This run uses the IHP SG13G2 PDK with a modified .lib file. The gates' delay, capacitance and power values were changed, so the results differ from those of the original IHP SG13G2. The other PDK files (.lef, .gds, wire RC) are unchanged.

$ cat src/rtl/tcam_pkg.sv
// Shared definitions for the banked TCAM routing memory: command encodings,
// default geometry and the default-geometry entry layout.
package tcam_pkg;

    localparam int DEF_ID_W     = 4;
    localparam int DEF_AXON_W   = 2;
    localparam int DEF_SYN_W    = 2;
    localparam int DEF_WEIGHT_W = 4;
    localparam int DEF_BITS     = DEF_ID_W + DEF_AXON_W + DEF_SYN_W;

    typedef enum logic [2:0] {
        MODE_I   = 3'b000,
        MODE_W   = 3'b001,
        MODE_R   = 3'b010,
        MODE_F   = 3'b011,
        MODE_C   = 3'b100,
        MODE_RST = 3'b101,
        MODE_FL  = 3'b110
    } mode_e;

    typedef struct packed {
        logic [DEF_BITS-1:0]     data;
        logic [DEF_BITS-1:0]     care;
        logic [DEF_WEIGHT_W-1:0] weight;
        logic                    valid;
    } entry_t;

endpackage

$ cat src/rtl/tcam_route_mem_if.sv
// Command, read, compare and route bus of the TCAM routing memory.
interface tcam_route_mem_if
    import tcam_pkg::*;
#(
    parameter int ID_Width      = DEF_ID_W,
    parameter int Axon_Width    = DEF_AXON_W,
    parameter int Synapse_Width = DEF_SYN_W,
    parameter int AddressSize   = 4,
    parameter int Words         = 16,
    parameter int Banks         = 2,
    parameter int Weight_Width  = DEF_WEIGHT_W
);
    localparam int Bits  = ID_Width + Axon_Width + Synapse_Width;
    localparam int DST_W = Axon_Width + Synapse_Width;

    logic [2:0]              MODE;
    logic [Bits-1:0]         Data_In;
    logic [Bits-1:0]         Mskb_In;
    logic [AddressSize-1:0]  A_In;
    logic                    Dcs_In;
    logic                    Vbe_In;
    logic                    Vbi_In;
    logic [Weight_Width-1:0] Weight_In;
    logic [Banks-1:0]        Cbe_In;
    logic [ID_Width-1:0]     PacketID_In;
    logic [Bits-1:0]         Data_Out;
    logic                    Vb_Out;
    logic                    Rd_Valid;
    logic [Words-1:0]        Hitline_Out;
    logic                    Hit_Out;
    logic                    Cmp_Valid;
    logic [DST_W-1:0]        DstID_Out;
    logic [Weight_Width-1:0] Weight_Out;
    logic [AddressSize-1:0]  Route_Addr;
    logic                    Route_Valid;
    logic                    Route_Ready;
    logic                    Route_Last;
    logic                    Miss_Out;
    logic                    Busy_Out;

    modport master (
        output MODE, Data_In, Mskb_In, A_In, Dcs_In, Vbe_In, Vbi_In, Weight_In,
               Cbe_In, PacketID_In, Route_Ready,
        input  Data_Out, Vb_Out, Rd_Valid, Hitline_Out, Hit_Out, Cmp_Valid,
               DstID_Out, Weight_Out, Route_Addr, Route_Valid, Route_Last,
               Miss_Out, Busy_Out
    );

    modport slave (
        input  MODE, Data_In, Mskb_In, A_In, Dcs_In, Vbe_In, Vbi_In, Weight_In,
               Cbe_In, PacketID_In, Route_Ready,
        output Data_Out, Vb_Out, Rd_Valid, Hitline_Out, Hit_Out, Cmp_Valid,
               DstID_Out, Weight_Out, Route_Addr, Route_Valid, Route_Last,
               Miss_Out, Busy_Out
    );

endinterface

$ cat src/rtl/tcam_prio_enc.sv
// Lowest-set-bit encoder: index of the lowest set bit, any-set flag and a
// flag telling whether that bit is the only one set.
module tcam_prio_enc #(
    parameter int N     = 16,
    parameter int IDX_W = 4
) (
    input  logic [N-1:0]     vec,
    output logic [IDX_W-1:0] idx,
    output logic             found,
    output logic             only_one
);
    logic [N-1:0] vec_dec_s;

    // Scan from the top down so the lowest set bit wins last
    always_comb begin
        idx = {IDX_W{1'b0}};
        for (int i = N - 1; i >= 0; i--) begin
            idx = vec[i] ? i[IDX_W-1:0] : idx;
        end
    end

    // Clearing the lowest set bit leaves nothing exactly when one bit is set
    assign vec_dec_s = vec - {{(N-1){1'b0}}, 1'b1};
    assign found     = |vec;
    assign only_one  = found && ((vec & vec_dec_s) == {N{1'b0}});

endmodule

$ cat src/rtl/tcam_route_mem.sv
// Banked TCAM routing memory: ternary entry store with read, masked compare
// and a fire walker that emits every matching route through a handshake.
module tcam_route_mem
    import tcam_pkg::*;
#(
    parameter int ID_Width      = DEF_ID_W,
    parameter int Axon_Width    = DEF_AXON_W,
    parameter int Synapse_Width = DEF_SYN_W,
    parameter int AddressSize   = 4,
    parameter int Words         = 16,
    parameter int Banks         = 2,
    parameter int Weight_Width  = DEF_WEIGHT_W
) (
    input  logic            clk,
    input  logic            rst_n,
    tcam_route_mem_if.slave bus
);
    localparam int Bits      = ID_Width + Axon_Width + Synapse_Width;
    localparam int DST_W     = Axon_Width + Synapse_Width;
    localparam int BANK_SIZE = Words / Banks;
    localparam logic [AddressSize:0] WORDS_L = Words[AddressSize:0];

    localparam logic [1:0] ST_IDLE   = 2'd0;
    localparam logic [1:0] ST_SEARCH = 2'd1;
    localparam logic [1:0] ST_EMIT   = 2'd2;

    logic [Bits-1:0]         data_r [Words];
    logic [Bits-1:0]         care_r [Words];
    logic [Weight_Width-1:0] wgt_r  [Words];
    logic [Words-1:0]        valid_r;

    logic [1:0]              state_r;
    logic [1:0]              state_next_s;
    logic [Words-1:0]        pend_r;
    logic                    busy_r;
    logic                    miss_r;
    logic                    route_valid_r;
    logic                    route_last_r;
    logic [AddressSize-1:0]  route_addr_r;
    logic [DST_W-1:0]        route_dst_r;
    logic [Weight_Width-1:0] route_wgt_r;

    logic [Bits-1:0]         rd_data_r;
    logic                    rd_vb_r;
    logic                    rd_valid_r;
    logic [Words-1:0]        hitline_r;
    logic                    hit_r;
    logic                    cmp_valid_r;

    mode_e                   mode_s;
    logic                    cmd_ok_s;
    logic                    srst_s;
    logic                    addr_ok_s;
    logic                    accept_s;
    logic [Bits-1:0]         key_s;
    logic [Bits-1:0]         mask_s;
    logic [Banks-1:0]        ben_s;
    logic [Words-1:0]        hit_s;
    logic [Words-1:0]        clr_s;
    logic [Words-1:0]        pend_after_s;
    logic [Words-1:0]        enc_vec_s;
    logic [AddressSize-1:0]  enc_idx_s;
    logic                    enc_found_s;
    logic                    enc_one_s;

    function automatic logic entry_match(
        input logic [Bits-1:0] data,
        input logic [Bits-1:0] care,
        input logic [Bits-1:0] key,
        input logic [Bits-1:0] mask,
        input logic            valid
    );
        return valid && (((data ^ key) & care & mask) == {Bits{1'b0}});
    endfunction

    // Commands are only honoured while the fire walker is idle
    assign mode_s    = mode_e'(bus.MODE);
    assign cmd_ok_s  = (state_r == ST_IDLE);
    assign srst_s    = cmd_ok_s && (mode_s == MODE_RST);
    assign addr_ok_s = ({1'b0, bus.A_In} < WORDS_L);
    assign accept_s  = route_valid_r && bus.Route_Ready;

    // Search key: packet ID against the source-ID field during SEARCH, else the compare key
    always_comb begin
        key_s  = bus.Data_In;
        mask_s = bus.Mskb_In;
        ben_s  = bus.Cbe_In;
        if (state_r == ST_SEARCH) begin
            key_s  = {bus.PacketID_In, {(Bits-ID_Width){1'b0}}};
            mask_s = {{ID_Width{1'b1}}, {(Bits-ID_Width){1'b0}}};
            ben_s  = {Banks{1'b1}};
        end else begin
            key_s  = bus.Data_In;
            mask_s = bus.Mskb_In;
            ben_s  = bus.Cbe_In;
        end
    end

    // Per-entry match gated by the bank enable of the entry's bank
    always_comb begin
        hit_s = {Words{1'b0}};
        for (int i = 0; i < Words; i++) begin
            hit_s[i] = ben_s[i / BANK_SIZE] &&
                       entry_match(data_r[i], care_r[i], key_s, mask_s, valid_r[i]);
        end
    end

    // Encoder sees the fresh hit vector in SEARCH, the remaining hits after this accept in EMIT
    always_comb begin
        clr_s               = {Words{1'b0}};
        clr_s[route_addr_r] = 1'b1;
        pend_after_s        = pend_r & ~clr_s;
        if (state_r == ST_SEARCH) begin
            enc_vec_s = hit_s;
        end else begin
            enc_vec_s = pend_after_s;
        end
    end

    tcam_prio_enc #(
        .N     (Words),
        .IDX_W (AddressSize)
    ) u_prio_enc (
        .vec      (enc_vec_s),
        .idx      (enc_idx_s),
        .found    (enc_found_s),
        .only_one (enc_one_s)
    );

    // Fire walker next-state
    always_comb begin
        state_next_s = state_r;
        case (state_r)
            ST_IDLE: begin
                if (mode_s == MODE_F) begin
                    state_next_s = ST_SEARCH;
                end else begin
                    state_next_s = ST_IDLE;
                end
            end
            ST_SEARCH: begin
                if (enc_found_s) begin
                    state_next_s = ST_EMIT;
                end else begin
                    state_next_s = ST_IDLE;
                end
            end
            ST_EMIT: begin
                if (accept_s && route_last_r) begin
                    state_next_s = ST_IDLE;
                end else begin
                    state_next_s = ST_EMIT;
                end
            end
            default: state_next_s = ST_IDLE;
        endcase
    end

    // Entry storage: masked writes, flush, and both resets
    always_ff @(posedge clk or negedge rst_n) begin
        if (!rst_n) begin
            for (int i = 0; i < Words; i++) begin
                data_r[i] <= {Bits{1'b0}};
                care_r[i] <= {Bits{1'b0}};
                wgt_r[i]  <= {Weight_Width{1'b0}};
            end
            valid_r <= {Words{1'b0}};
        end else if (srst_s) begin
            for (int i = 0; i < Words; i++) begin
                data_r[i] <= {Bits{1'b0}};
                care_r[i] <= {Bits{1'b0}};
                wgt_r[i]  <= {Weight_Width{1'b0}};
            end
            valid_r <= {Words{1'b0}};
        end else if (cmd_ok_s && (mode_s == MODE_W) && addr_ok_s) begin
            if (bus.Dcs_In) begin
                data_r[bus.A_In] <= (data_r[bus.A_In] & ~bus.Mskb_In) | (bus.Data_In & bus.Mskb_In);
                wgt_r[bus.A_In]  <= bus.Weight_In;
            end else begin
                care_r[bus.A_In] <= (care_r[bus.A_In] & ~bus.Mskb_In) | (bus.Data_In & bus.Mskb_In);
            end
            if (bus.Vbe_In) begin
                valid_r[bus.A_In] <= bus.Vbi_In;
            end
        end else if (cmd_ok_s && (mode_s == MODE_FL)) begin
            valid_r <= {Words{1'b0}};
        end
    end

    // Read and compare result registers; strobes pulse, results hold
    always_ff @(posedge clk or negedge rst_n) begin
        if (!rst_n) begin
            rd_data_r   <= {Bits{1'b0}};
            rd_vb_r     <= 1'b0;
            rd_valid_r  <= 1'b0;
            hitline_r   <= {Words{1'b0}};
            hit_r       <= 1'b0;
            cmp_valid_r <= 1'b0;
        end else if (srst_s) begin
            rd_data_r   <= {Bits{1'b0}};
            rd_vb_r     <= 1'b0;
            rd_valid_r  <= 1'b0;
            hitline_r   <= {Words{1'b0}};
            hit_r       <= 1'b0;
            cmp_valid_r <= 1'b0;
        end else begin
            rd_valid_r  <= 1'b0;
            cmp_valid_r <= 1'b0;
            if (cmd_ok_s && (mode_s == MODE_R)) begin
                rd_valid_r <= 1'b1;
                if (addr_ok_s) begin
                    rd_data_r <= bus.Dcs_In ? data_r[bus.A_In] : care_r[bus.A_In];
                    rd_vb_r   <= valid_r[bus.A_In];
                end else begin
                    rd_data_r <= {Bits{1'b0}};
                    rd_vb_r   <= 1'b0;
                end
            end
            if (cmd_ok_s && (mode_s == MODE_C)) begin
                cmp_valid_r <= 1'b1;
                hitline_r   <= hit_s;
                hit_r       <= |hit_s;
            end
        end
    end

    // Fire walker: snapshot hits in SEARCH, then emit one route per accept
    always_ff @(posedge clk or negedge rst_n) begin
        if (!rst_n) begin
            state_r       <= ST_IDLE;
            busy_r        <= 1'b0;
            pend_r        <= {Words{1'b0}};
            miss_r        <= 1'b0;
            route_valid_r <= 1'b0;
            route_last_r  <= 1'b0;
            route_addr_r  <= {AddressSize{1'b0}};
            route_dst_r   <= {DST_W{1'b0}};
            route_wgt_r   <= {Weight_Width{1'b0}};
        end else if (srst_s) begin
            state_r       <= ST_IDLE;
            busy_r        <= 1'b0;
            pend_r        <= {Words{1'b0}};
            miss_r        <= 1'b0;
            route_valid_r <= 1'b0;
            route_last_r  <= 1'b0;
            route_addr_r  <= {AddressSize{1'b0}};
            route_dst_r   <= {DST_W{1'b0}};
            route_wgt_r   <= {Weight_Width{1'b0}};
        end else begin
            state_r <= state_next_s;
            busy_r  <= (state_next_s != ST_IDLE);
            miss_r  <= 1'b0;
            case (state_r)
                ST_SEARCH: begin
                    pend_r <= hit_s;
                    if (enc_found_s) begin
                        route_valid_r <= 1'b1;
                        route_last_r  <= enc_one_s;
                        route_addr_r  <= enc_idx_s;
                        route_dst_r   <= data_r[enc_idx_s][DST_W-1:0];
                        route_wgt_r   <= wgt_r[enc_idx_s];
                    end else begin
                        miss_r <= 1'b1;
                    end
                end
                ST_EMIT: begin
                    if (accept_s) begin
                        pend_r <= pend_after_s;
                        if (route_last_r) begin
                            route_valid_r <= 1'b0;
                            route_last_r  <= 1'b0;
                            route_addr_r  <= {AddressSize{1'b0}};
                            route_dst_r   <= {DST_W{1'b0}};
                            route_wgt_r   <= {Weight_Width{1'b0}};
                        end else begin
                            route_last_r <= enc_one_s;
                            route_addr_r <= enc_idx_s;
                            route_dst_r  <= data_r[enc_idx_s][DST_W-1:0];
                            route_wgt_r  <= wgt_r[enc_idx_s];
                        end
                    end
                end
                default: begin
                    pend_r <= pend_r;
                end
            endcase
        end
    end

    assign bus.Data_Out    = rd_data_r;
    assign bus.Vb_Out      = rd_vb_r;
    assign bus.Rd_Valid    = rd_valid_r;
    assign bus.Hitline_Out = hitline_r;
    assign bus.Hit_Out     = hit_r;
    assign bus.Cmp_Valid   = cmp_valid_r;
    assign bus.DstID_Out   = route_dst_r;
    assign bus.Weight_Out  = route_wgt_r;
    assign bus.Route_Addr  = route_addr_r;
    assign bus.Route_Valid = route_valid_r;
    assign bus.Route_Last  = route_last_r;
    assign bus.Miss_Out    = miss_r;
    assign bus.Busy_Out    = busy_r;

endmodule

$ cat src/flat_wrapper.sv
// flat-port wrapper written by rule: the top's interface ports become plain ports
module tcam_route_mem_flat import tcam_pkg::*;
#(
    parameter int ID_Width      = DEF_ID_W,
    parameter int Axon_Width    = DEF_AXON_W,
    parameter int Synapse_Width = DEF_SYN_W,
    parameter int AddressSize   = 4,
    parameter int Words         = 16,
    parameter int Banks         = 2,
    parameter int Weight_Width  = DEF_WEIGHT_W
)
  (clk, rst_n, bus_MODE, bus_Data_In, bus_Mskb_In, bus_A_In, bus_Dcs_In, bus_Vbe_In, bus_Vbi_In, bus_Weight_In, bus_Cbe_In, bus_PacketID_In, bus_Route_Ready, bus_Data_Out, bus_Vb_Out, bus_Rd_Valid, bus_Hitline_Out, bus_Hit_Out, bus_Cmp_Valid, bus_DstID_Out, bus_Weight_Out, bus_Route_Addr, bus_Route_Valid, bus_Route_Last, bus_Miss_Out, bus_Busy_Out);
  tcam_route_mem_if #(.ID_Width(ID_Width), .Axon_Width(Axon_Width), .Synapse_Width(Synapse_Width), .AddressSize(AddressSize), .Words(Words), .Banks(Banks), .Weight_Width(Weight_Width)) bus_i ();
  input  logic clk;
  input  logic rst_n;
  input wire logic [$bits(bus_i.MODE)-1:0] bus_MODE;
  input wire logic [$bits(bus_i.Data_In)-1:0] bus_Data_In;
  input wire logic [$bits(bus_i.Mskb_In)-1:0] bus_Mskb_In;
  input wire logic [$bits(bus_i.A_In)-1:0] bus_A_In;
  input wire logic [$bits(bus_i.Dcs_In)-1:0] bus_Dcs_In;
  input wire logic [$bits(bus_i.Vbe_In)-1:0] bus_Vbe_In;
  input wire logic [$bits(bus_i.Vbi_In)-1:0] bus_Vbi_In;
  input wire logic [$bits(bus_i.Weight_In)-1:0] bus_Weight_In;
  input wire logic [$bits(bus_i.Cbe_In)-1:0] bus_Cbe_In;
  input wire logic [$bits(bus_i.PacketID_In)-1:0] bus_PacketID_In;
  input wire logic [$bits(bus_i.Route_Ready)-1:0] bus_Route_Ready;
  output wire logic [$bits(bus_i.Data_Out)-1:0] bus_Data_Out;
  output wire logic [$bits(bus_i.Vb_Out)-1:0] bus_Vb_Out;
  output wire logic [$bits(bus_i.Rd_Valid)-1:0] bus_Rd_Valid;
  output wire logic [$bits(bus_i.Hitline_Out)-1:0] bus_Hitline_Out;
  output wire logic [$bits(bus_i.Hit_Out)-1:0] bus_Hit_Out;
  output wire logic [$bits(bus_i.Cmp_Valid)-1:0] bus_Cmp_Valid;
  output wire logic [$bits(bus_i.DstID_Out)-1:0] bus_DstID_Out;
  output wire logic [$bits(bus_i.Weight_Out)-1:0] bus_Weight_Out;
  output wire logic [$bits(bus_i.Route_Addr)-1:0] bus_Route_Addr;
  output wire logic [$bits(bus_i.Route_Valid)-1:0] bus_Route_Valid;
  output wire logic [$bits(bus_i.Route_Last)-1:0] bus_Route_Last;
  output wire logic [$bits(bus_i.Miss_Out)-1:0] bus_Miss_Out;
  output wire logic [$bits(bus_i.Busy_Out)-1:0] bus_Busy_Out;
  assign bus_i.MODE = bus_MODE;
  assign bus_i.Data_In = bus_Data_In;
  assign bus_i.Mskb_In = bus_Mskb_In;
  assign bus_i.A_In = bus_A_In;
  assign bus_i.Dcs_In = bus_Dcs_In;
  assign bus_i.Vbe_In = bus_Vbe_In;
  assign bus_i.Vbi_In = bus_Vbi_In;
  assign bus_i.Weight_In = bus_Weight_In;
  assign bus_i.Cbe_In = bus_Cbe_In;
  assign bus_i.PacketID_In = bus_PacketID_In;
  assign bus_i.Route_Ready = bus_Route_Ready;
  assign bus_Data_Out = bus_i.Data_Out;
  assign bus_Vb_Out = bus_i.Vb_Out;
  assign bus_Rd_Valid = bus_i.Rd_Valid;
  assign bus_Hitline_Out = bus_i.Hitline_Out;
  assign bus_Hit_Out = bus_i.Hit_Out;
  assign bus_Cmp_Valid = bus_i.Cmp_Valid;
  assign bus_DstID_Out = bus_i.DstID_Out;
  assign bus_Weight_Out = bus_i.Weight_Out;
  assign bus_Route_Addr = bus_i.Route_Addr;
  assign bus_Route_Valid = bus_i.Route_Valid;
  assign bus_Route_Last = bus_i.Route_Last;
  assign bus_Miss_Out = bus_i.Miss_Out;
  assign bus_Busy_Out = bus_i.Busy_Out;
  tcam_route_mem #(.ID_Width(ID_Width), .Axon_Width(Axon_Width), .Synapse_Width(Synapse_Width), .AddressSize(AddressSize), .Words(Words), .Banks(Banks), .Weight_Width(Weight_Width)) u_core (.clk(clk), .rst_n(rst_n), .bus(bus_i));
endmodule
$ cat config.mk
export PLATFORM = ihp-sg13g2
export DESIGN_NAME = tcam_route_mem_flat
export DESIGN_NICKNAME = d
export VERILOG_FILES = /design/src/rtl/tcam_pkg.sv /design/src/rtl/tcam_route_mem_if.sv /design/src/rtl/tcam_prio_enc.sv /design/src/rtl/tcam_route_mem.sv /design/src/flat_wrapper.sv
export SDC_FILE = /design/constraint.sdc
export NUM_CORES = 1
export LEC_CHECK = 0
export ABC_AREA = 1
export BUFFER_PORTS_ARGS = -buffer_cell sg13g2_buf_2
export CORE_MARGIN = 20
export CORE_UTILIZATION = 56
export CTS_CLUSTER_DIAMETER = 60
export DETAILED_ROUTE_END_ITERATION = 8
export GPL_ROUTABILITY_DRIVEN = 0
export LIB_FILES = /design/modified/sg13g2_stdcell_typ_1p20V_25C.lib
export PLACE_DENSITY_LB_ADDON = 0.25
export SYNTH_ARGS = -nofsm -noshare
export SYNTH_HDL_FRONTEND = slang
export SYNTH_SLANG_ARGS = --single-unit
$ cat constraint.sdc
create_clock -name clk -period 2.1 [get_ports clk]
set_clock_uncertainty 0.2 [all_clocks]
set_input_delay 0.42 -clock clk [delete_from_list [all_inputs] [get_ports clk]]
set_output_delay 0.42 -clock clk [all_outputs]
set_load 0.01 [all_outputs]
$ cat ihp-sg13g2_excerpts/config.mk
# Some lines of ihp-sg13g2/config.mk
# A value set with ?= is a default, which the design's own settings replace.
export DONT_USE_CELLS += \
sg13g2_lgcp_1 \
sg13g2_sighold \
sg13g2_slgcp_1 \
sg13g2_dfrbp_2
export MIN_ROUTING_LAYER    ?= Metal2
export MAX_ROUTING_LAYER    ?= Metal5
$ cat ihp-sg13g2_excerpts/tech.lef
# Some lines of ihp-sg13g2/lef/sg13g2_tech.lef
LAYER Metal2
  TYPE ROUTING ;
  DIRECTION VERTICAL ;
  PITCH 0.48 ;
  WIDTH 0.20 ;
END Metal2
LAYER Metal3
  TYPE ROUTING ;
  DIRECTION HORIZONTAL ;
  PITCH 0.42 ;
  WIDTH 0.20 ;
END Metal3
LAYER Metal4
  TYPE ROUTING ;
  DIRECTION VERTICAL ;
  PITCH 0.48 ;
  WIDTH 0.20 ;
END Metal4
LAYER Metal5
  TYPE ROUTING ;
  DIRECTION HORIZONTAL ;
  PITCH 0.42 ;
  WIDTH 0.20 ;
END Metal5
# Some lines of ihp-sg13g2/lef/sg13g2_stdcell.lef
SITE CoreSite
  CLASS CORE ;
  SIZE 0.48 BY 3.78 ;
END CoreSite
$ cat ihp-sg13g2_excerpts/setRC.tcl
# Some lines of ihp-sg13g2/setRC.tcl
# kohm/um and pF/um, for estimates until the routed wires are extracted.
set_layer_rc -layer Metal2 -resistance 2.53519E-03 -capacitance 1.69121E-04
set_layer_rc -layer Metal3 -resistance 1.54329E-03 -capacitance 1.82832E-04
set_layer_rc -layer Metal4 -resistance 6.31424E-04 -capacitance 1.66454E-04
set_layer_rc -layer Metal5 -resistance 6.84051E-04 -capacitance 8.57431E-05
set_wire_rc -signal -resistance 2.07259E-03 -capacitance 1.73072E-04
set_wire_rc -clock -resistance 2.48603E-03 -capacitance 1.44812E-04
$ cat ihp-sg13g2_excerpts/modified/cells.lib
/* modified .lib: these are not the original PDK's values */
/* Excerpt of the modified library that the flow read. It holds, for a selection of cell families,
   the type with the most total area after synthesis (run 1). It also covers part of the worst setup
   path after layout (run 1). Delay tables are given for some arcs of that path, cut to the rows and
   columns near its slews and loads. Where several tables fit an arc's edges, the slowest sets its
   delay; tables that set no delay on this path are left out. Further tables are examples, with
   their first few index points only. Other cells, attributes and tables are omitted. */
/* /design/modified/sg13g2_stdcell_typ_1p20V_25C.lib (modified) */
library (sg13g2_stdcell_typ_1p20V_25C) {
  delay_model : table_lookup;
  capacitive_load_unit (1,pf);
  leakage_power_unit : "1pW";
  time_unit : "1ns";
  voltage_unit : "1V";
  input_threshold_pct_fall : 50;
  input_threshold_pct_rise : 50;
  nom_voltage : 1.2;
  output_threshold_pct_fall : 50;
  output_threshold_pct_rise : 50;
  slew_lower_threshold_pct_fall : 20;
  slew_lower_threshold_pct_rise : 20;
  slew_upper_threshold_pct_fall : 80;
  slew_upper_threshold_pct_rise : 80;
  power_lut_template (POWER_7x7ds1) {
    variable_1 : input_transition_time;
    variable_2 : total_output_net_capacitance;
  }
  lu_table_template (TIMING_DELAY_7x7ds1) {
    variable_1 : input_net_transition;
    variable_2 : total_output_net_capacitance;
  }
  power_lut_template (passive_POWER_7x1ds1) {
    variable_1 : input_transition_time;
  }
  cell (sg13g2_a21oi_2) {
    area : 14.5152;
    pin (Y) {
      direction : "output";
      function : "!((A1*A2)+B1)";
      max_capacitance : 0.6;
      timing () {
        related_pin : "A2";
        timing_sense : negative_unate;
        timing_type : combinational;
        cell_rise (TIMING_DELAY_7x7ds1) {
          index_1 ("0.0186, 0.0966");
          index_2 ("0.001, 0.0468");
          values ( \
            "0.0647642, 0.235868", \
            "0.0997567, 0.277947" \
          );
        }
      }
    }
    pin (A1) {
      direction : "input";
      capacitance : 0.00505734;
      rise_capacitance : 0.00500956;
      fall_capacitance : 0.00510513;
    }
    pin (A2) {
      direction : "input";
      capacitance : 0.00528984;
      rise_capacitance : 0.00536908;
      fall_capacitance : 0.0052106;
    }
    pin (B1) {
      direction : "input";
      capacitance : 0.0049069;
      rise_capacitance : 0.00503004;
      fall_capacitance : 0.00478375;
    }
  }
  cell (sg13g2_a22oi_1) {
    area : 10.8486;
    cell_leakage_power : 361.049;
    pin (Y) {
      direction : "output";
      function : "!((A1*A2)+(B1*B2))";
      max_capacitance : 0.3;
    }
    pin (A1) {
      direction : "input";
      capacitance : 0.00270014;
      rise_capacitance : 0.0026801;
      fall_capacitance : 0.00272019;
    }
    pin (A2) {
      direction : "input";
      capacitance : 0.00269325;
      rise_capacitance : 0.00273794;
      fall_capacitance : 0.00264857;
    }
    pin (B1) {
      direction : "input";
      capacitance : 0.00264295;
      rise_capacitance : 0.00276229;
      fall_capacitance : 0.00252361;
    }
    pin (B2) {
      direction : "input";
      capacitance : 0.00262339;
      rise_capacitance : 0.00267855;
      fall_capacitance : 0.00256824;
    }
  }
  cell (sg13g2_and3_1) {
    area : 12.7008;
    cell_leakage_power : 297.724;
    pin (X) {
      direction : "output";
      function : "(A*B*C)";
      max_capacitance : 0.3;
      timing () {
        related_pin : "A";
        timing_sense : positive_unate;
        timing_type : combinational;
        cell_rise (TIMING_DELAY_7x7ds1) {
          index_1 ("0.0186, 0.0966, 0.174");
          index_2 ("0.001, 0.0234, 0.039");
          values ( \
            "0.0809104, 0.148957, 0.188524", \
            "0.10953, 0.178036, 0.217862", \
            "0.130364, 0.200252, 0.240097" \
          );
        }
      }
    }
    pin (A) {
      direction : "input";
      capacitance : 0.0019525;
      rise_capacitance : 0.00194702;
      fall_capacitance : 0.00195798;
    }
    pin (B) {
      direction : "input";
      capacitance : 0.0019361;
      rise_capacitance : 0.00196853;
      fall_capacitance : 0.00190366;
    }
    pin (C) {
      direction : "input";
      capacitance : 0.00194231;
      rise_capacitance : 0.00198399;
      fall_capacitance : 0.00190063;
    }
  }
  cell (sg13g2_buf_1) {
    area : 7.2576;
    cell_leakage_power : 305.578;
    pin (X) {
      direction : "output";
      function : "A";
      max_capacitance : 0.3;
    }
    pin (A) {
      direction : "input";
      capacitance : 0.00219549;
      rise_capacitance : 0.00222395;
      fall_capacitance : 0.00216703;
    }
  }
  cell (sg13g2_buf_8) {
    area : 23.5872;
    pin (X) {
      direction : "output";
      function : "A";
      max_capacitance : 2.4;
      timing () {
        related_pin : "A";
        timing_sense : positive_unate;
        timing_type : combinational;
        cell_fall (TIMING_DELAY_7x7ds1) {
          index_1 ("0.0186, 0.0966");
          index_2 ("0.001, 0.1872, 0.312");
          values ( \
            "0.0504326, 0.102867, 0.131442", \
            "0.0801584, 0.133561, 0.162183" \
          );
        }
      }
    }
    pin (A) {
      direction : "input";
      capacitance : 0.00830881;
      rise_capacitance : 0.00844758;
      fall_capacitance : 0.00817004;
    }
  }
  cell (sg13g2_dfrbpq_1) {
    area : 48.9888;
    cell_leakage_power : 678.986;
    pin (Q) {
      direction : "output";
      function : "IQ";
      max_capacitance : 0.3;
    }
    pin (CLK) {
      direction : "input";
      capacitance : 0.00282507;
      rise_capacitance : 0.00302874;
      fall_capacitance : 0.00258746;
      internal_power () {
        rise_power (passive_POWER_7x1ds1) {
          index_1 ("0.0186, 0.0966");
          values ( \
            "0.0115991, 0.0111935" \
          );
        }
      }
    }
    pin (D) {
      direction : "input";
      capacitance : 0.00144801;
      rise_capacitance : 0.00143772;
      fall_capacitance : 0.00145831;
    }
    pin (RESET_B) {
      direction : "input";
      capacitance : 0.00518839;
      rise_capacitance : 0.00519852;
      fall_capacitance : 0.00517995;
    }
    ff (IQ,IQN) {
      clear : "RESET_B'";
      clocked_on : "CLK";
      next_state : "D";
    }
  }
  cell (sg13g2_dfrbpq_2) {
    area : 50.8032;
    pin (Q) {
      direction : "output";
      function : "IQ";
      max_capacitance : 0.6;
      timing () {
        related_pin : "CLK";
        timing_sense : non_unate;
        timing_type : rising_edge;
        cell_rise (TIMING_DELAY_7x7ds1) {
          index_1 ("0.0186, 0.0966, 0.174");
          index_2 ("0.001, 0.0468, 0.078");
          values ( \
            "0.15743, 0.22489, 0.265836", \
            "0.192726, 0.260178, 0.301092", \
            "0.216872, 0.284309, 0.325185" \
          );
        }
      }
    }
    pin (CLK) {
      direction : "input";
      capacitance : 0.00283464;
      rise_capacitance : 0.00303865;
      fall_capacitance : 0.00259662;
    }
    pin (D) {
      direction : "input";
      capacitance : 0.00145175;
      rise_capacitance : 0.0014416;
      fall_capacitance : 0.0014619;
    }
    pin (RESET_B) {
      direction : "input";
      capacitance : 0.00523333;
      rise_capacitance : 0.0052439;
      fall_capacitance : 0.00522453;
    }
    ff (IQ,IQN) {
      clear : "RESET_B'";
      clocked_on : "CLK";
      next_state : "D";
    }
  }
  cell (sg13g2_inv_1) {
    area : 5.4432;
    cell_leakage_power : 98.915;
    pin (Y) {
      direction : "output";
      function : "!(A)";
      max_capacitance : 0.3;
    }
    pin (A) {
      direction : "input";
      capacitance : 0.00255203;
      rise_capacitance : 0.00259809;
      fall_capacitance : 0.00250598;
    }
  }
  cell (sg13g2_inv_8) {
    area : 18.144;
    pin (Y) {
      direction : "output";
      function : "!(A)";
      max_capacitance : 2.4;
      timing () {
        related_pin : "A";
        timing_sense : negative_unate;
        timing_type : combinational;
        cell_fall (TIMING_DELAY_7x7ds1) {
          index_1 ("0.0186, 0.0966, 0.174");
          index_2 ("0.001, 0.1872, 0.312");
          values ( \
            "0.0116341, 0.0527895, 0.0782166", \
            "0.0226919, 0.0860568, 0.113821", \
            "0.0282654, 0.110837, 0.143484" \
          );
        }
      }
    }
    pin (A) {
      direction : "input";
      capacitance : 0.0199811;
      rise_capacitance : 0.0203384;
      fall_capacitance : 0.0196239;
    }
  }
  cell (sg13g2_nand2_1) {
    area : 7.2576;
    cell_leakage_power : 176.303;
    pin (Y) {
      direction : "output";
      function : "!(A*B)";
      max_capacitance : 0.3;
      internal_power () {
        related_pin : "B";
        rise_power (POWER_7x7ds1) {
          index_1 ("0.0186, 0.0966");
          index_2 ("0.001, 0.0234");
          values ( \
            "0.00220587, 0.00237271", \
            "0.00203336, 0.00221878" \
          );
        }
      }
    }
    pin (A) {
      direction : "input";
      capacitance : 0.00294365;
      rise_capacitance : 0.00298619;
      fall_capacitance : 0.0029011;
    }
    pin (B) {
      direction : "input";
      capacitance : 0.00303768;
      rise_capacitance : 0.00315795;
      fall_capacitance : 0.0029174;
    }
  }
  cell (sg13g2_nand2_2) {
    area : 10.8864;
    pin (Y) {
      direction : "output";
      function : "!(A*B)";
      max_capacitance : 0.6;
      timing () {
        related_pin : "B";
        timing_sense : negative_unate;
        timing_type : combinational;
        cell_rise (TIMING_DELAY_7x7ds1) {
          index_1 ("0.0186, 0.0966");
          index_2 ("0.001, 0.0468, 0.078");
          values ( \
            "0.0246127, 0.0903247, 0.133784", \
            "0.0487727, 0.133504, 0.17829" \
          );
        }
      }
    }
    pin (A) {
      direction : "input";
      capacitance : 0.00570345;
      rise_capacitance : 0.0057979;
      fall_capacitance : 0.00560901;
    }
    pin (B) {
      direction : "input";
      capacitance : 0.00582739;
      rise_capacitance : 0.00607136;
      fall_capacitance : 0.00558343;
    }
  }
  cell (sg13g2_nor2_1) {
    area : 7.2576;
    cell_leakage_power : 174.139;
    pin (Y) {
      direction : "output";
      function : "!(A+B)";
      max_capacitance : 0.3;
    }
    pin (A) {
      direction : "input";
      capacitance : 0.00249336;
      rise_capacitance : 0.00246999;
      fall_capacitance : 0.00251673;
    }
    pin (B) {
      direction : "input";
      capacitance : 0.00239363;
      rise_capacitance : 0.00245407;
      fall_capacitance : 0.00233318;
    }
  }
  cell (sg13g2_nor3_2) {
    area : 16.3296;
    pin (Y) {
      direction : "output";
      function : "!(A+B+C)";
      max_capacitance : 0.6;
      timing () {
        related_pin : "B";
        timing_sense : negative_unate;
        timing_type : combinational;
        cell_fall (TIMING_DELAY_7x7ds1) {
          index_1 ("0.0186, 0.0966, 0.174");
          index_2 ("0.001, 0.0468");
          values ( \
            "0.0197571, 0.0600687", \
            "0.0402895, 0.0956908", \
            "0.0517534, 0.122889" \
          );
        }
      }
    }
    pin (A) {
      direction : "input";
      capacitance : 0.00472295;
      rise_capacitance : 0.00466901;
      fall_capacitance : 0.00477689;
    }
    pin (B) {
      direction : "input";
      capacitance : 0.00471648;
      rise_capacitance : 0.00471512;
      fall_capacitance : 0.00471782;
    }
    pin (C) {
      direction : "input";
      capacitance : 0.00456892;
      rise_capacitance : 0.00470938;
      fall_capacitance : 0.00442844;
    }
  }
  cell (sg13g2_o21ai_1) {
    area : 9.072;
    cell_leakage_power : 283.674;
    pin (Y) {
      direction : "output";
      function : "!((A1+A2)*B1)";
      max_capacitance : 0.3;
      timing () {
        related_pin : "A1";
        timing_sense : negative_unate;
        timing_type : combinational;
        cell_rise (TIMING_DELAY_7x7ds1) {
          index_1 ("0.0186, 0.0966");
          index_2 ("0.001, 0.0234");
          values ( \
            "0.0561469, 0.187847", \
            "0.0800926, 0.215067" \
          );
        }
      }
      internal_power () {
        related_pin : "B1";
        rise_power (POWER_7x7ds1) {
          index_1 ("0.0186, 0.0966");
          index_2 ("0.001, 0.0234");
          values ( \
            "0.00170888, 0.00222709", \
            "0.00155412, 0.00198893" \
          );
        }
      }
    }
    pin (A1) {
      direction : "input";
      capacitance : 0.00229265;
      rise_capacitance : 0.00235564;
      fall_capacitance : 0.00222967;
    }
    pin (A2) {
      direction : "input";
      capacitance : 0.00227161;
      rise_capacitance : 0.00239873;
      fall_capacitance : 0.00214449;
    }
    pin (B1) {
      direction : "input";
      capacitance : 0.00218255;
      rise_capacitance : 0.00224374;
      fall_capacitance : 0.00212136;
    }
  }
  cell (sg13g2_or2_1) {
    area : 9.072;
    cell_leakage_power : 253.918;
    pin (X) {
      direction : "output";
      function : "(A+B)";
      max_capacitance : 0.3;
      timing () {
        related_pin : "A";
        timing_sense : positive_unate;
        timing_type : combinational;
        cell_rise (TIMING_DELAY_7x7ds1) {
          index_1 ("0.0186, 0.0966, 0.174");
          index_2 ("0.001, 0.0234, 0.039");
          values ( \
            "0.0411477, 0.0893089, 0.121015", \
            "0.0682772, 0.11682, 0.148565", \
            "0.0857728, 0.134951, 0.166666" \
          );
        }
      }
    }
    pin (A) {
      direction : "input";
      capacitance : 0.00175281;
      rise_capacitance : 0.0017461;
      fall_capacitance : 0.00175951;
    }
    pin (B) {
      direction : "input";
      capacitance : 0.00163096;
      rise_capacitance : 0.00166776;
      fall_capacitance : 0.00159414;
    }
  }
  cell (sg13g2_xnor2_1) {
    area : 14.5152;
    cell_leakage_power : 274.621;
    pin (Y) {
      direction : "output";
      function : "!(A^B)";
      max_capacitance : 0.3;
      timing () {
        related_pin : "B";
        timing_sense : positive_unate;
        timing_type : combinational;
        when : "A";
        cell_rise (TIMING_DELAY_7x7ds1) {
          index_1 ("0.0186, 0.0966, 0.174");
          index_2 ("0.001, 0.0234, 0.039");
          values ( \
            "0.0551382, 0.109266, 0.14394", \
            "0.0812681, 0.136616, 0.171613", \
            "0.09856, 0.154632, 0.189797" \
          );
        }
      }
    }
    pin (A) {
      direction : "input";
      capacitance : 0.00416012;
      rise_capacitance : 0.00418469;
      fall_capacitance : 0.00413556;
    }
    pin (B) {
      direction : "input";
      capacitance : 0.00376535;
      rise_capacitance : 0.00378111;
      fall_capacitance : 0.00374959;
    }
  }
}
The following results are with the modified .lib, not the original.
# Cells and area after synthesis (run 1), for the excerpt's cell types
[synth_cells_by_type] lib_cell="dfrbpq_1" count=398 area_um2=19497.5
[synth_cells_by_type] lib_cell="o21ai_1" count=354 area_um2=3211.5
[synth_cells_by_type] lib_cell="nand2_1" count=403 area_um2=2924.8
[synth_cells_by_type] lib_cell="a22oi_1" count=219 area_um2=2375.8
[synth_cells_by_type] lib_cell="nor2_1" count=292 area_um2=2119.2
[synth_cells_by_type] lib_cell="inv_1" count=345 area_um2=1877.9
[synth_cells_by_type] lib_cell="buf_1" count=169 area_um2=1226.5
[synth_cells_by_type] lib_cell="buf_8" count=40 area_um2=943.5
[synth_cells_by_type] lib_cell="xnor2_1" count=58 area_um2=841.9
[synth_cells_by_type] lib_cell="and3_1" count=21 area_um2=266.7
[synth_cells_by_type] lib_cell="a21oi_2" count=15 area_um2=217.7
[synth_cells_by_type] lib_cell="nor3_2" count=12 area_um2=196.0
[synth_cells_by_type] lib_cell="nand2_2" count=14 area_um2=152.4
[synth_cells_by_type] lib_cell="inv_8" count=1 area_um2=18.1
[synth_cells_by_type] lib_cell="or2_1" count=1 area_um2=9.1
[synth_cells_by_type] lib_cell="other types (20)" count=674 area_um2=6980.0
[synth_cells_by_type] lib_cell="all cells" count=3016 area_um2=42858.7

# Slew, load and delay along the final worst setup path (run 1)
# With extracted wires. A load is pins plus wire; the timer also models wire resistance, so a delay can differ from the table's value at that load.
[layout_path_start] kind="flip-flop to flip-flop" launch_clock_arrival_ns=0.2646
[layout_arcs] lib_cell="dfrbpq_2" pins="CLK to Q" edges="rise to rise" wire_delay_in_ns=0.0000 input_slew_ns=0.0205 load_pF=0.0332 arc_delay_ns=0.2056 t_out_ns=0.4702
[layout_arcs] lib_cell="inv_8" pins="A to Y" edges="rise to fall" wire_delay_in_ns=0.0003 input_slew_ns=0.0734 load_pF=0.0105 arc_delay_ns=0.0223 t_out_ns=0.4928
[layout_arcs] lib_cell="nor2_2" pins="B to Y" edges="fall to rise" wire_delay_in_ns=0.0001 input_slew_ns=0.0141 load_pF=0.0232 arc_delay_ns=0.0734 t_out_ns=0.5663
[layout_arcs] lib_cell="buf_8" pins="A to X" edges="rise to rise" wire_delay_in_ns=0.0002 input_slew_ns=0.0836 load_pF=0.0417 arc_delay_ns=0.0825 t_out_ns=0.6490
[layout_arcs] lib_cell="nor2_2" pins="B to Y" edges="rise to fall" wire_delay_in_ns=0.0004 input_slew_ns=0.0284 load_pF=0.0094 arc_delay_ns=0.0254 t_out_ns=0.6748
[layout_arcs] lib_cell="nor2_2" pins="B to Y" edges="fall to rise" wire_delay_in_ns=0.0001 input_slew_ns=0.0194 load_pF=0.0093 arc_delay_ns=0.0429 t_out_ns=0.7178
[layout_arcs] lib_cell="buf_8" pins="A to X" edges="rise to rise" wire_delay_in_ns=0.0000 input_slew_ns=0.0415 load_pF=0.0441 arc_delay_ns=0.0665 t_out_ns=0.7843
[layout_arcs] lib_cell="buf_8" pins="A to X" edges="rise to rise" wire_delay_in_ns=0.0021 input_slew_ns=0.0281 load_pF=0.0564 arc_delay_ns=0.0649 t_out_ns=0.8513
[layout_arcs] lib_cell="buf_8" pins="A to X" edges="rise to rise" wire_delay_in_ns=0.0025 input_slew_ns=0.0324 load_pF=0.0172 arc_delay_ns=0.0551 t_out_ns=0.9089
[layout_arcs] lib_cell="xnor2_1" pins="B to Y" edges="rise to rise" wire_delay_in_ns=0.0003 input_slew_ns=0.0180 load_pF=0.0049 arc_delay_ns=0.0644 t_out_ns=0.9736
[layout_arcs] lib_cell="nor3_1" pins="C to Y" edges="rise to fall" wire_delay_in_ns=0.0000 input_slew_ns=0.0595 load_pF=0.0045 arc_delay_ns=0.0348 t_out_ns=1.0085
[layout_arcs] lib_cell="nor2b_1" pins="A to Y" edges="fall to rise" wire_delay_in_ns=0.0000 input_slew_ns=0.0255 load_pF=0.0043 arc_delay_ns=0.0432 t_out_ns=1.0518
[layout_arcs] lib_cell="[... 6 more ...]"
[layout_arcs] lib_cell="nand2_2" pins="B to Y" edges="fall to rise" wire_delay_in_ns=0.0001 input_slew_ns=0.0192 load_pF=0.0083 arc_delay_ns=0.0353 t_out_ns=1.6437
[layout_arcs] lib_cell="nor2_2" pins="B to Y" edges="rise to fall" wire_delay_in_ns=0.0001 input_slew_ns=0.0294 load_pF=0.0238 arc_delay_ns=0.0405 t_out_ns=1.6843
[layout_arcs] lib_cell="buf_8" pins="A to X" edges="fall to fall" wire_delay_in_ns=0.0003 input_slew_ns=0.0366 load_pF=0.1130 arc_delay_ns=0.0867 t_out_ns=1.7713
[layout_arcs] lib_cell="buf_16" pins="A to X" edges="fall to fall" wire_delay_in_ns=0.0037 input_slew_ns=0.0473 load_pF=0.0529 arc_delay_ns=0.0684 t_out_ns=1.8435
[layout_arcs] lib_cell="buf_2" pins="A to X" edges="fall to fall" wire_delay_in_ns=0.0008 input_slew_ns=0.0210 load_pF=0.0122 arc_delay_ns=0.0618 t_out_ns=1.9060
[layout_arcs] lib_cell="a21oi_2" pins="A2 to Y" edges="fall to rise" wire_delay_in_ns=0.0001 input_slew_ns=0.0248 load_pF=0.0094 arc_delay_ns=0.0988 t_out_ns=2.0049
[layout_arcs] lib_cell="nor2b_1" pins="B_N to Y" edges="rise to rise" wire_delay_in_ns=0.0002 input_slew_ns=0.0815 load_pF=0.0064 arc_delay_ns=0.0991 t_out_ns=2.1042
[layout_arcs] lib_cell="nor3_2" pins="B to Y" edges="rise to fall" wire_delay_in_ns=0.0001 input_slew_ns=0.0540 load_pF=0.0039 arc_delay_ns=0.0321 t_out_ns=2.1364
[layout_arcs] lib_cell="nor2_1" pins="B to Y" edges="fall to rise" wire_delay_in_ns=0.0000 input_slew_ns=0.0204 load_pF=0.0044 arc_delay_ns=0.0427 t_out_ns=2.1791
[layout_arcs] lib_cell="nor2_1" pins="B to Y" edges="rise to fall" wire_delay_in_ns=0.0000 input_slew_ns=0.0412 load_pF=0.0033 arc_delay_ns=0.0259 t_out_ns=2.2051
[layout_arcs] lib_cell="inv_1" pins="A to Y" edges="fall to rise" wire_delay_in_ns=0.0000 input_slew_ns=0.0204 load_pF=0.0066 arc_delay_ns=0.0271 t_out_ns=2.2322
[layout_arcs] lib_cell="nand2_2" pins="B to Y" edges="rise to fall" wire_delay_in_ns=0.0001 input_slew_ns=0.0246 load_pF=0.0020 arc_delay_ns=0.0375 t_out_ns=2.2698
[layout_path_end] arrival_time_ns=2.2698 t_required_ns=2.0527 path_slack_ns=-0.2171

The following results are with the modified .lib, not the original.
==> results_dict.tcl, run 1 <==
set metrics [dict create \
    status "complete, but fails checks" \
    violations "setup timing" \
    intPower_mw 21.03 \
    diodes 0 \
    drv_fanout 0 \
    yosysUniqueCellTypes 35 \
    grt_pass1_vias 23200 \
    synth_nets 3055 \
    maxCapViolations 0 \
    grt_pass1_wl_mm 179.8 \
    syn_area_mm2 0.04287 \
    layout_common_cells "buf_1 (408), dfrbpq_1 (396), nand2_1 (390)" \
    slew_viol_final 0 \
    layout_setup_ws_ps -217.1 \
    holdWs_ps 62.00 \
    ir_drop_uv 20340 \
    combPwrFrac_pct 31.2 \
    grt-ovfl-total 0 \
    ioPinCount 83 \
    yosysSeqAreaShare_pct 45.49 \
    synth_cells 3016 \
    slowest_delay_ps 210 \
    htree_levels 3 \
    grt_antenna_before_repair 0 \
    wl_metal2_mm 55.58 \
    area_growth_pct 20.38 \
    rsz0062_at_grt "true" \
    start_util_pct 56.97 \
    r2r-start "u_core.state_r[0]$_DFF_PN0_" \
    die_y_um 316.7 \
    drive_gt1_share_pct 18.52 \
    wl_metal4_mm 16.35 \
    wl_per_cell_um 34.95 \
    syn-mean-instance-area_um2 14.21 \
    num_rows 72 \
    clock.fmax_mhz 431.6 \
    tightest_slew_ps 399.7 \
    viasPerCell 7.016 \
    period_share_pct 110.3 \
    end_kind "flop" \
    arrival_ps 2270 \
    num-nets-final 3605 \
    dominantRegCellSynth "dfrbpq_1" \
    p_seq_share_pct 43.3 \
    cp_data_required_time_ps 2050 \
    crit_top_cell "buf_8" \
    clk_pin_slew_worst_paths_ps 20 \
    die_x_um 316.7 \
    wl_metal3_mm 52.47 \
    path_max_fanout 8 \
    port_buffers 82 \
    setup_violations 15 \
    cts_buffer_depth 3 \
    die_area_mm2 0.1003 \
    drt_iter0_drc 2688 \
    worstSetupPathType "flop to flop" \
    finalNonFillerCells 3580 \
    dpl.hpwl_mm 99.54 \
    cpMaxStageDelayCell "dfrbpq_2" \
    p_leak_nw 4394 \
    maxSlewHeadroom_pct 84.06 \
    final_common_cell "buf_1" \
    dpl.cell_count 3452 \
    yosys_warnings 1 \
    post-route-drc-count 0 \
    grt_max_degree 9 \
    min_path_type "flop to flop" \
    drt_pre_antenna_iters 5 \
    p_sw_mw 6.900 \
    hold_start "u_core.pend_r[14]$_DFFE_PN0P_" \
    core_mm2 0.07525 \
    cts-root-buf "buf_8" \
    cts_tree "built" \
    fin_crit_ps 2317 \
    cp-startpoint "u_core.state_r[0]$_DFF_PN0_" \
    antenna_left 0 \
    clockPowerShare_pct 25.4 \
    power.density_mw_per_mm2 541.4 \
    cts_buffers 64 \
    taps 0 \
    wirelength_mm 125.1 \
    num_vias 25117 \
    yosys_register_bits 398 \
    clock_sinks 398 \
    grt_usage_pct 15.82 \
    switching_share_pct 24.70 \
    finalHoldViolations 0 \
    clock_latency_ps 270 \
    critPathLaunchType "flop" \
]
==> worst max-delay path: cells and delay by family (launching register included) <==
kind,cells,cell delay (ps)
AO/OA/AOI/OAI,2,180
AND/OR/NAND/NOR,15,880
flip-flops,1,210
buffers and inverters,11,680
XOR/XNOR,1,60
==> synth_stat cells (17+ instances only) <==
library cell,number,area (um^2)
a21oi_1,161,1461
a22oi_1,219,2376
and3_1,21,266.7
buf_1,169,1227
buf_2,23,208.7
buf_4,17,246.8
buf_8,40,943.5
dfrbpq_1,398,19500
inv_1,345,1878
nand2_1,403,2925
nand3_1,42,381.0
nand4_1,23,250.4
nor2_1,292,2119
nor2_2,27,293.9
nor2b_1,120,1089
nor3_1,143,1297
nor4_1,25,272.2
o21ai_1,354,3211
xnor2_1,58,841.9
xor2_1,32,464.5
==> timing repair <==
| action | in CTS | in global routing |
|---|---|---|
| setup buffers | 37 | 16 |
| pin swaps | 58 | 52 |
| setup endpoints to repair | 16 | 17 |
| hold buffers | 0 | 0 |
| gates resized for setup | 141 | 80 |
==> layout make-up <==
type | count | area (um^2)
multi-input combinational | 2005 | 19200
clock inverter | 10 | 78.02
inverter | 356 | 2003
fill | 3585 | 23650
timing repair buffer | 741 | 7904
sequential | 398 | 19500
clock buffer | 70 | 2914
==> through the flow <==
stage                     setup TNS [ps]  setup slack [ps]  util, %  power, mW  area, um^2
after floorplan                   -2.831            -2.831        -      16.89       42930
after global placement             -5811            -406.3    62.18      18.49       46790
after detailed placement          -12390            -435.1    62.19      18.68       46800
after CTS                          -2339            -206.2    67.84      27.06       51050
after global routing               -4565            -368.2    68.58      28.74       51600
final                              -2372            -217.1    68.58      27.94       51600
==> cells by family after synthesis <==
family	count (synthesis)	synth area share, %
simple gates	1164	22.84
buf+inv	613	11.61
flops	398	45.49
xor+xnor	90	3.048
compound gates	751	17.01
==> power by group through the flow <==
stage	sequential (mW)	combinational, mW	clock (mW)
after global placement	12.1	6.34	0
after detailed placement	12.2	6.51	0
final	12.1	8.73	7.11
after CTS	12.1	7.89	7.07
after floorplan	12.1	4.78	0
after global routing	12.1	9.24	7.35
==> metal layers <==
| metal | track usage (%) | part of all wire (%) |
|---|---|---|
| Metal4 | 2.240 | 13 |
| Metal5 | 0 | 0.57 |
| Metal2 | 38.77 | 44 |
| Metal3 | 23.95 | 42 |
==> path summary, 6_finish.rpt <==
kind | cells after the start | endpoint | slack, ps
worst max register to register | 29 | u_core.bus.DstID_Out[3]$_DFFE_PN0P_ | -220
max in group asynchronous | 4 | u_core.care_r[9]$_DFFE_PN0P_ | 880
min in group asynchronous | 2 | u_core.bus.DstID_Out[0]$_DFFE_PN0P_ | 370
worst min register to register | 2 | u_core.pend_r[14]$_DFFE_PN0P_ | 60
worst max-delay path | 29 | u_core.bus.DstID_Out[3]$_DFFE_PN0P_ | -220
worst min-delay path | 2 | u_core.pend_r[14]$_DFFE_PN0P_ | 60
==> sequential cells by signal, summed over array words and instances, names as in the netlist, 8 cells and up <==
signal and cells:
u_core.pend_r 16, u_core.data_r 128, u_core.care_r 128, u_core.valid_r 16
u_core.bus.Data_Out 8, u_core.wgt_r 64, u_core.bus.Hitline_Out 16
Note: power is estimated with default switching activity, not from simulation.
==> inputs of run 2 (changes only) <==
--- a/config.mk
+++ b/config.mk
@@ -8,7 +8,7 @@
 export ABC_AREA = 1
 export BUFFER_PORTS_ARGS = -buffer_cell sg13g2_buf_2
 export CORE_MARGIN = 20
-export CORE_UTILIZATION = 56
+export CORE_UTILIZATION = 44
 export CTS_CLUSTER_DIAMETER = 60
 export DETAILED_ROUTE_END_ITERATION = 8
 export GPL_ROUTABILITY_DRIVEN = 0
The following results are with the modified .lib, not the original.
==> results_dict.tcl, run 2 (synthesis gave the netlist of run 1 again) <==
set metrics [dict create \
    rsz0062_at_grt "true" \
    viasPerCell 6.818 \
    cts-root-buf "buf_16" \
    p_leak_nw 7459 \
    taps 0 \
    worstSetupPathType "flop to flop" \
    period_share_pct 114.4 \
    cts_buffer_depth 3 \
    drt_iter0_drc 2285 \
    ioPinCount 83 \
    top_regs "u_core.care_r: 128 flops, u_core.data_r: 128 flops, u_core.wgt_r: 64 flops" \
    htree_levels 3 \
    slowest_delay_ps 200 \
    layout_common_cells "buf_1 (466), dfrbpq_1 (396), nand2_1 (392)" \
    die_y_um 352.1 \
    end_kind "flop" \
    holdWs_ps 59.13 \
    slew_viol_final 0 \
    grt_pass1_wl_mm 185.3 \
    clock.fmax_mhz 416.3 \
    layout_setup_ws_ps -301.9 \
    die_x_um 352.1 \
    grt_pass1_vias 23451 \
    cts_buffers 65 \
    ir_drop_uv 21390 \
    final_common_cell "buf_1" \
    tightest_slew_ps 304.2 \
    power.density_mw_per_mm2 557.9 \
    critPathLaunchType "flop" \
    dpl.hpwl_mm 104.7 \
    arrival_ps 2320 \
    antenna_left 0 \
    crit_top_cell "nor2b_1" \
    area_growth_pct 21.53 \
    start_util_pct 44.94 \
    wl_per_cell_um 35.75 \
    maxCapViolations 0 \
    grt_usage_pct 13.25 \
    grt_max_degree 9 \
    diodes 0 \
    grt-ovfl-total 0 \
    core_mm2 0.09538 \
    final_cell_area_mm2 0.05210 \
    cts_tree "built" \
    fin_crit_ps 2402 \
    drt_pre_antenna_iters 7 \
    drive_gt1_share_pct 18.23 \
    port_buffers 82 \
    die_area_mm2 0.1240 \
    min_path_type "flop to flop" \
    finalHoldViolations 0 \
    cpMaxStageDelayCell "dfrbpq_2" \
    maxSlewHeadroom_pct 87.87 \
    cp_top_family "simple AND/OR/NAND/NOR gates" \
    clock_sinks 398 \
    cp_data_required_time_ps 2010 \
    num_vias 24646 \
    wirelength_mm 129.2 \
    num-nets-final 3638 \
    setup_violations 16 \
    clock_latency_ps 230 \
    fin_tns_setup_ps -3399 \
    grt_antenna_before_repair 0 \
    clk_pin_slew_worst_paths_ps 20 \
    violations "setup timing" \
    critPathBufInv 8 \
    status "complete, but fails checks" \
    num_rows 81 \
    path_max_fanout 6 \
    drv_fanout 0 \
    dpl_cell_area_mm2 0.04667 \
    post-route-drc-count 0 \
]
[run 2: cell count changes in the layout (fill, tap and decap cells not counted), sizes merged]
cell	delta
buf	+35
[run 2: area by class of cell]
type	count	area, um^2
inverter	356	2016
clock buffer	73	3202
fill	5256	43290
clock inverter	10	70.76
sequential	398	19500
multi-input combinational	2005	19270
timing repair buffer	773	8036
[run 2: final timing paths]
kind	endpoint	cells after the start	slack [ps]	startpoint
setup / recovery	u_core.bus.Weight_Out[2]$_DFFE_PN0P_	34	-300	u_core.state_r[0]$_DFF_PN0_
hold / removal	u_core.pend_r[13]$_DFFE_PN0P_	2	60	u_core.pend_r[13]$_DFFE_PN0P_
setup reg to reg	u_core.bus.Weight_Out[2]$_DFFE_PN0P_	34	-300	u_core.state_r[0]$_DFF_PN0_
hold reg to reg	u_core.pend_r[13]$_DFFE_PN0P_	2	60	u_core.pend_r[13]$_DFFE_PN0P_
max in group asynchronous	u_core.care_r[9]$_DFFE_PN0P_	5	780	rst_n
min in group asynchronous	u_core.bus.DstID_Out[1]$_DFFE_PN0P_	2	360	rst_n
[run 2: where the power goes]
| group | internal, mW | switching [mW] | total [mW] |
|---|---|---|---|
| Sequential | 11.8 | 0.286 | 12.1 |
| Clock | 5.22 | 2.44 | 7.66 |
| Combinational | 4.92 | 4.39 | 9.31 |
[run 2: routing by layer]
| layer | vias up | global-route usage [%] | wire [um] |
|---|---|---|---|
| Metal2 | 11682 | 31.84 | 59480 |
| Metal5 | - | 0.1216 | 650 |
| Metal3 | 1462 | 20.54 | 55910 |
| Metal1 | 11448 | - | - |
| Metal4 | 54 | 1.736 | 13210 |
[run 2: tightest hold or removal path: stages, from the launching register on]
cell and delay, ps:
dfrbpq_1 160, nand2_1 40, o21ai_1 30
[run 2: what timing repair did]
| action | 4_1_cts | 5_1_grt |
|---|---|---|
| pin swaps | 76 | 93 |
| hold buffers | 0 | 0 |
| setup buffers | 64 | 43 |
| gates resized for setup | 150 | 104 |
| endpoints found under the setup margin | 16 | 17 |
[run 2: through the flow]
stage | total power, mW | worst slack, ps | std cells | util, %
5_1_grt | 29.97 | -420.5 | 3615 | 54.62
2_1_floorplan | 16.89 | -2.831 | 3016 | -
4_1_cts | 28.14 | -271.8 | 3587 | 53.81
6_report | 29.07 | -301.9 | 3615 | 54.62
3_5_place_dp | 18.72 | -617.5 | 3460 | 48.93
3_3_place_gp | 18.52 | -488.1 | 3458 | 48.92
==> inputs of run 3 (changes only) <==
--- a/config.mk
+++ b/config.mk
@@ -5,7 +5,7 @@
 export SDC_FILE = /design/constraint.sdc
 export NUM_CORES = 1
 export LEC_CHECK = 0
-export ABC_AREA = 1
+export ABC_AREA = 0
 export BUFFER_PORTS_ARGS = -buffer_cell sg13g2_buf_2
 export CORE_MARGIN = 20
 export CORE_UTILIZATION = 44
The following results are with the modified .lib, not the original.
==> results_dict.tcl, run 3 <==
set metrics [dict create \
    cts_buffer_depth 3 \
    maxSlewHeadroom_pct 81.94 \
    worstReg2RegEnd "u_core.bus.DstID_Out[2]$_DFFE_PN0P_" \
    yosysMostFrequentCell "o21ai_1" \
    violations "fanout limit, setup timing" \
    drt_iter0_drc 1887 \
    layout_setup_ws_ps -418.6 \
    cts-root-buf "buf_16" \
    die_y_um 350.8 \
    clock_latency_ps 250 \
    p_leak_nw 7630 \
    antenna_left 0 \
    yosys_warnings 1 \
    period_share_pct 119.9 \
    grt_pass1_wl_mm 177.1 \
    htree_levels 4 \
    holdPathEnd "u_core.bus.Hitline_Out[14]$_DFFE_PN0P_" \
    die_area_mm2 0.1230 \
    power.density_mw_per_mm2 477.4 \
    r2r_cells 22 \
    hold_start "u_core.bus.Hitline_Out[14]$_DFFE_PN0P_" \
    holdWs_ps 53.43 \
    dominantRegCellSynth "dfrbpq_1" \
    slew_viol_final 0 \
    wl_per_cell_um 40.57 \
    num-nets-final 3074 \
    taps 0 \
    wl_metal4_mm 10.32 \
    num_vias 22175 \
    ir_drop_uv 10820 \
    yosysTopAreaCellShare_pct 45.88 \
    min_path_type "flop to flop" \
    slowest_delay_ps 230 \
    area_growth_pct 19.58 \
    start_util_pct 44.69 \
    maxCapViolations 0 \
    path_max_fanout 8 \
    cp_data_required_time_ps 2030 \
    cp_cell_sequence "nand2b_1, buf_8, buf_16, buf_16, buf_1, and2_2, buf_2, nand3_1, buf_2, nand4_1, buf_2, buf_1, nor2_1, nor2b_1, a221oi_1, nand3b_1, nand3b_1, buf_8, buf_16, mux4_1, a22oi_1, nand3_1" \
    ioPinCount 83 \
    port_buffers 82 \
    synth_nets 2578 \
    diodes 0 \
    arrival_ps 2450 \
    setup_violations 16 \
    drt_pre_antenna_iters 5 \
    cts_buffers 75 \
    grt_usage_pct 12.85 \
    viasPerCell 7.251 \
    synth_cells 2539 \
    yosysUniqueCellTypes 32 \
    worstSetupPathType "flop to flop" \
    syn_area_mm2 0.04250 \
    r2r-start "u_core.state_r[1]$_DFF_PN0_" \
    wl_metal2_mm 57.26 \
    syn-mean-instance-area_um2 16.74 \
    yosys_register_bits 398 \
    finalHoldViolations 0 \
    drive_gt1_share_pct 12.88 \
    cpMaxStageDelayCell "a221oi_1" \
    cts_tree "built" \
    grt-ovfl-total 0 \
    fin_tns_setup_ps -5245 \
    grt_antenna_before_repair 0 \
    dpl.hpwl_mm 100.9 \
    end_kind "flop" \
    core_mm2 0.09509 \
    tightest_slew_ps 453.0 \
    grt_pass1_vias 21534 \
    yosysSeqAreaShare_pct 45.88 \
    synth_common_cells "o21ai_1 (467), dfrbpq_1 (398), nand2_1 (342)" \
    clock.fmax_mhz 397.0 \
    layout_common_cells "buf_1 (485), o21ai_1 (467), dfrbpq_1 (398)" \
    wirelength_mm 124.1 \
    clock_sinks 398 \
    status "complete, but fails checks" \
    clk_pin_slew_worst_paths_ps 20 \
    fin_crit_ps 2519 \
    synth_top_area_cell "dfrbpq_1" \
    num_rows 81 \
    post-route-drc-count 0 \
    die_x_um 350.8 \
    worst_hold_path.num_cells 2 \
    rrSetupSlack_ps -420 \
    drv_fanout 1 \
    final_common_cell "buf_1" \
    dp_slack_ps -662.7 \
    rsz0062_at_grt "true" \
    grt_max_degree 17 \
    critPathLaunchType "flop" \
    top_regs "u_core.care_r: 128 flops, u_core.data_r: 128 flops, u_core.wgt_r: 64 flops" \
    yosys-top-cells-area "dfrbpq_1 (46%), mux4_1 (10%), o21ai_1 (10%)" \
    wl_metal3_mm 55.10 \
    cts-hold-fix-buffers 0 \
]
-- run 3: cell count changes in the layout (fill, tap and decap cells not counted), moves of 68 or more --
cell / previous run / this run
nor3_2: 72 / 4
a21oi_1: 129 / 42
mux2_1: 0 / 70
a22oi_1: 219 / 112
mux4_1: 0 / 113
and2_1: 1 / 83
inv_1: 342 / 109
nor2_1: 262 / 59
nor3_1: 83 / 11
o21ai_1: 354 / 467
-- run 3: how the worst max path moves through the flow --
stage                           startpoint                              endpoint  slack (ps)  depth (start not counted)
2_1_floorplan           bus_PacketID_In[2]  u_core.bus.Weight_Out[0]$_DFFE_PN0P_        -100                         17
3_3_place_gp                bus_Data_In[3]   u_core.bus.DstID_Out[3]$_DFFE_PN0P_        -610                         17
3_5_place_dp                bus_Data_In[3]   u_core.bus.DstID_Out[2]$_DFFE_PN0P_        -660                         17
4_1_cts        u_core.state_r[1]$_DFF_PN0_   u_core.bus.DstID_Out[2]$_DFFE_PN0P_        -470                         19
5_1_grt        u_core.state_r[1]$_DFF_PN0_  u_core.bus.Weight_Out[3]$_DFFE_PN0P_        -580                         18
6_report       u_core.state_r[1]$_DFF_PN0_   u_core.bus.DstID_Out[2]$_DFFE_PN0P_        -420                         22
-- run 3: stage by stage --
stage               utilization [%]  total power, mW  instance area [um^2]  std cells
CTS                           53.33            24.14                 50710       3058
detailed placement            48.77            15.03                 46370       2940
finish                        53.44            24.26                 50820       3058
global placement              48.77            14.98                 46370       2940
floorplan                         -            13.83                 42610       2539
global route                  53.44            24.76                 50820       3058
-- run 3: layout make-up --
class,count,area [um^2]
clock inverter,11,85.28
fill,5125,44270
timing repair buffer,753,6880
sequential,398,19500
clock buffer,89,3950
inverter,108,613.3
multi-input combinational,1699,19790
-- run 3: logic make-up (layout without fill, tap and decap cells) --
logic type,count (synthesis),count (layout),share of synthesized area [%]
AO/OA/AOI/OAI,652,652,14.68
multiplexers,185,185,13.21
buffers and inverters,442,961,7.784
AND/OR/NAND/NOR,782,782,15.71
XOR/XNOR,80,80,2.733
flip-flops,398,398,45.88
-- run 3: metal layers --
metal,share of wire [%],up-vias,GRT usage (%)
Metal3,44,1170,20.56
Metal4,8.3,45,1.526
Metal2,46,10710,29.86
Metal5,1.1,-,0.4613
Metal1,-,10250,-
-- run 3: worst max-delay path: cells and delay by family, from the launching register on --
family / cells / cell delay, ps
and+or+nand+nor: 9 / 780
buffers and inverters: 10 / 750
AOI/OAI and AO/OA: 2 / 370
DFF: 1 / 160
muxes: 1 / 120
-- run 3: timing repair --
action / in CTS / in global routing
resized for setup: 23 / 20
pin swaps: 23 / 22
endpoints found under the setup margin: 17 / 31
cloned: 0 / 0
setup buffers: 18 / 6
-- run 3: report_power, final --
group / switching [mW] / internal, mW / total, mW
clock network: 2.65 / 6.43 / 9.09
logic: 1.51 / 1.77 / 3.28
registers: 0.282 / 11.6 / 11.9
total: 4.44 / 19.8 / 24.3
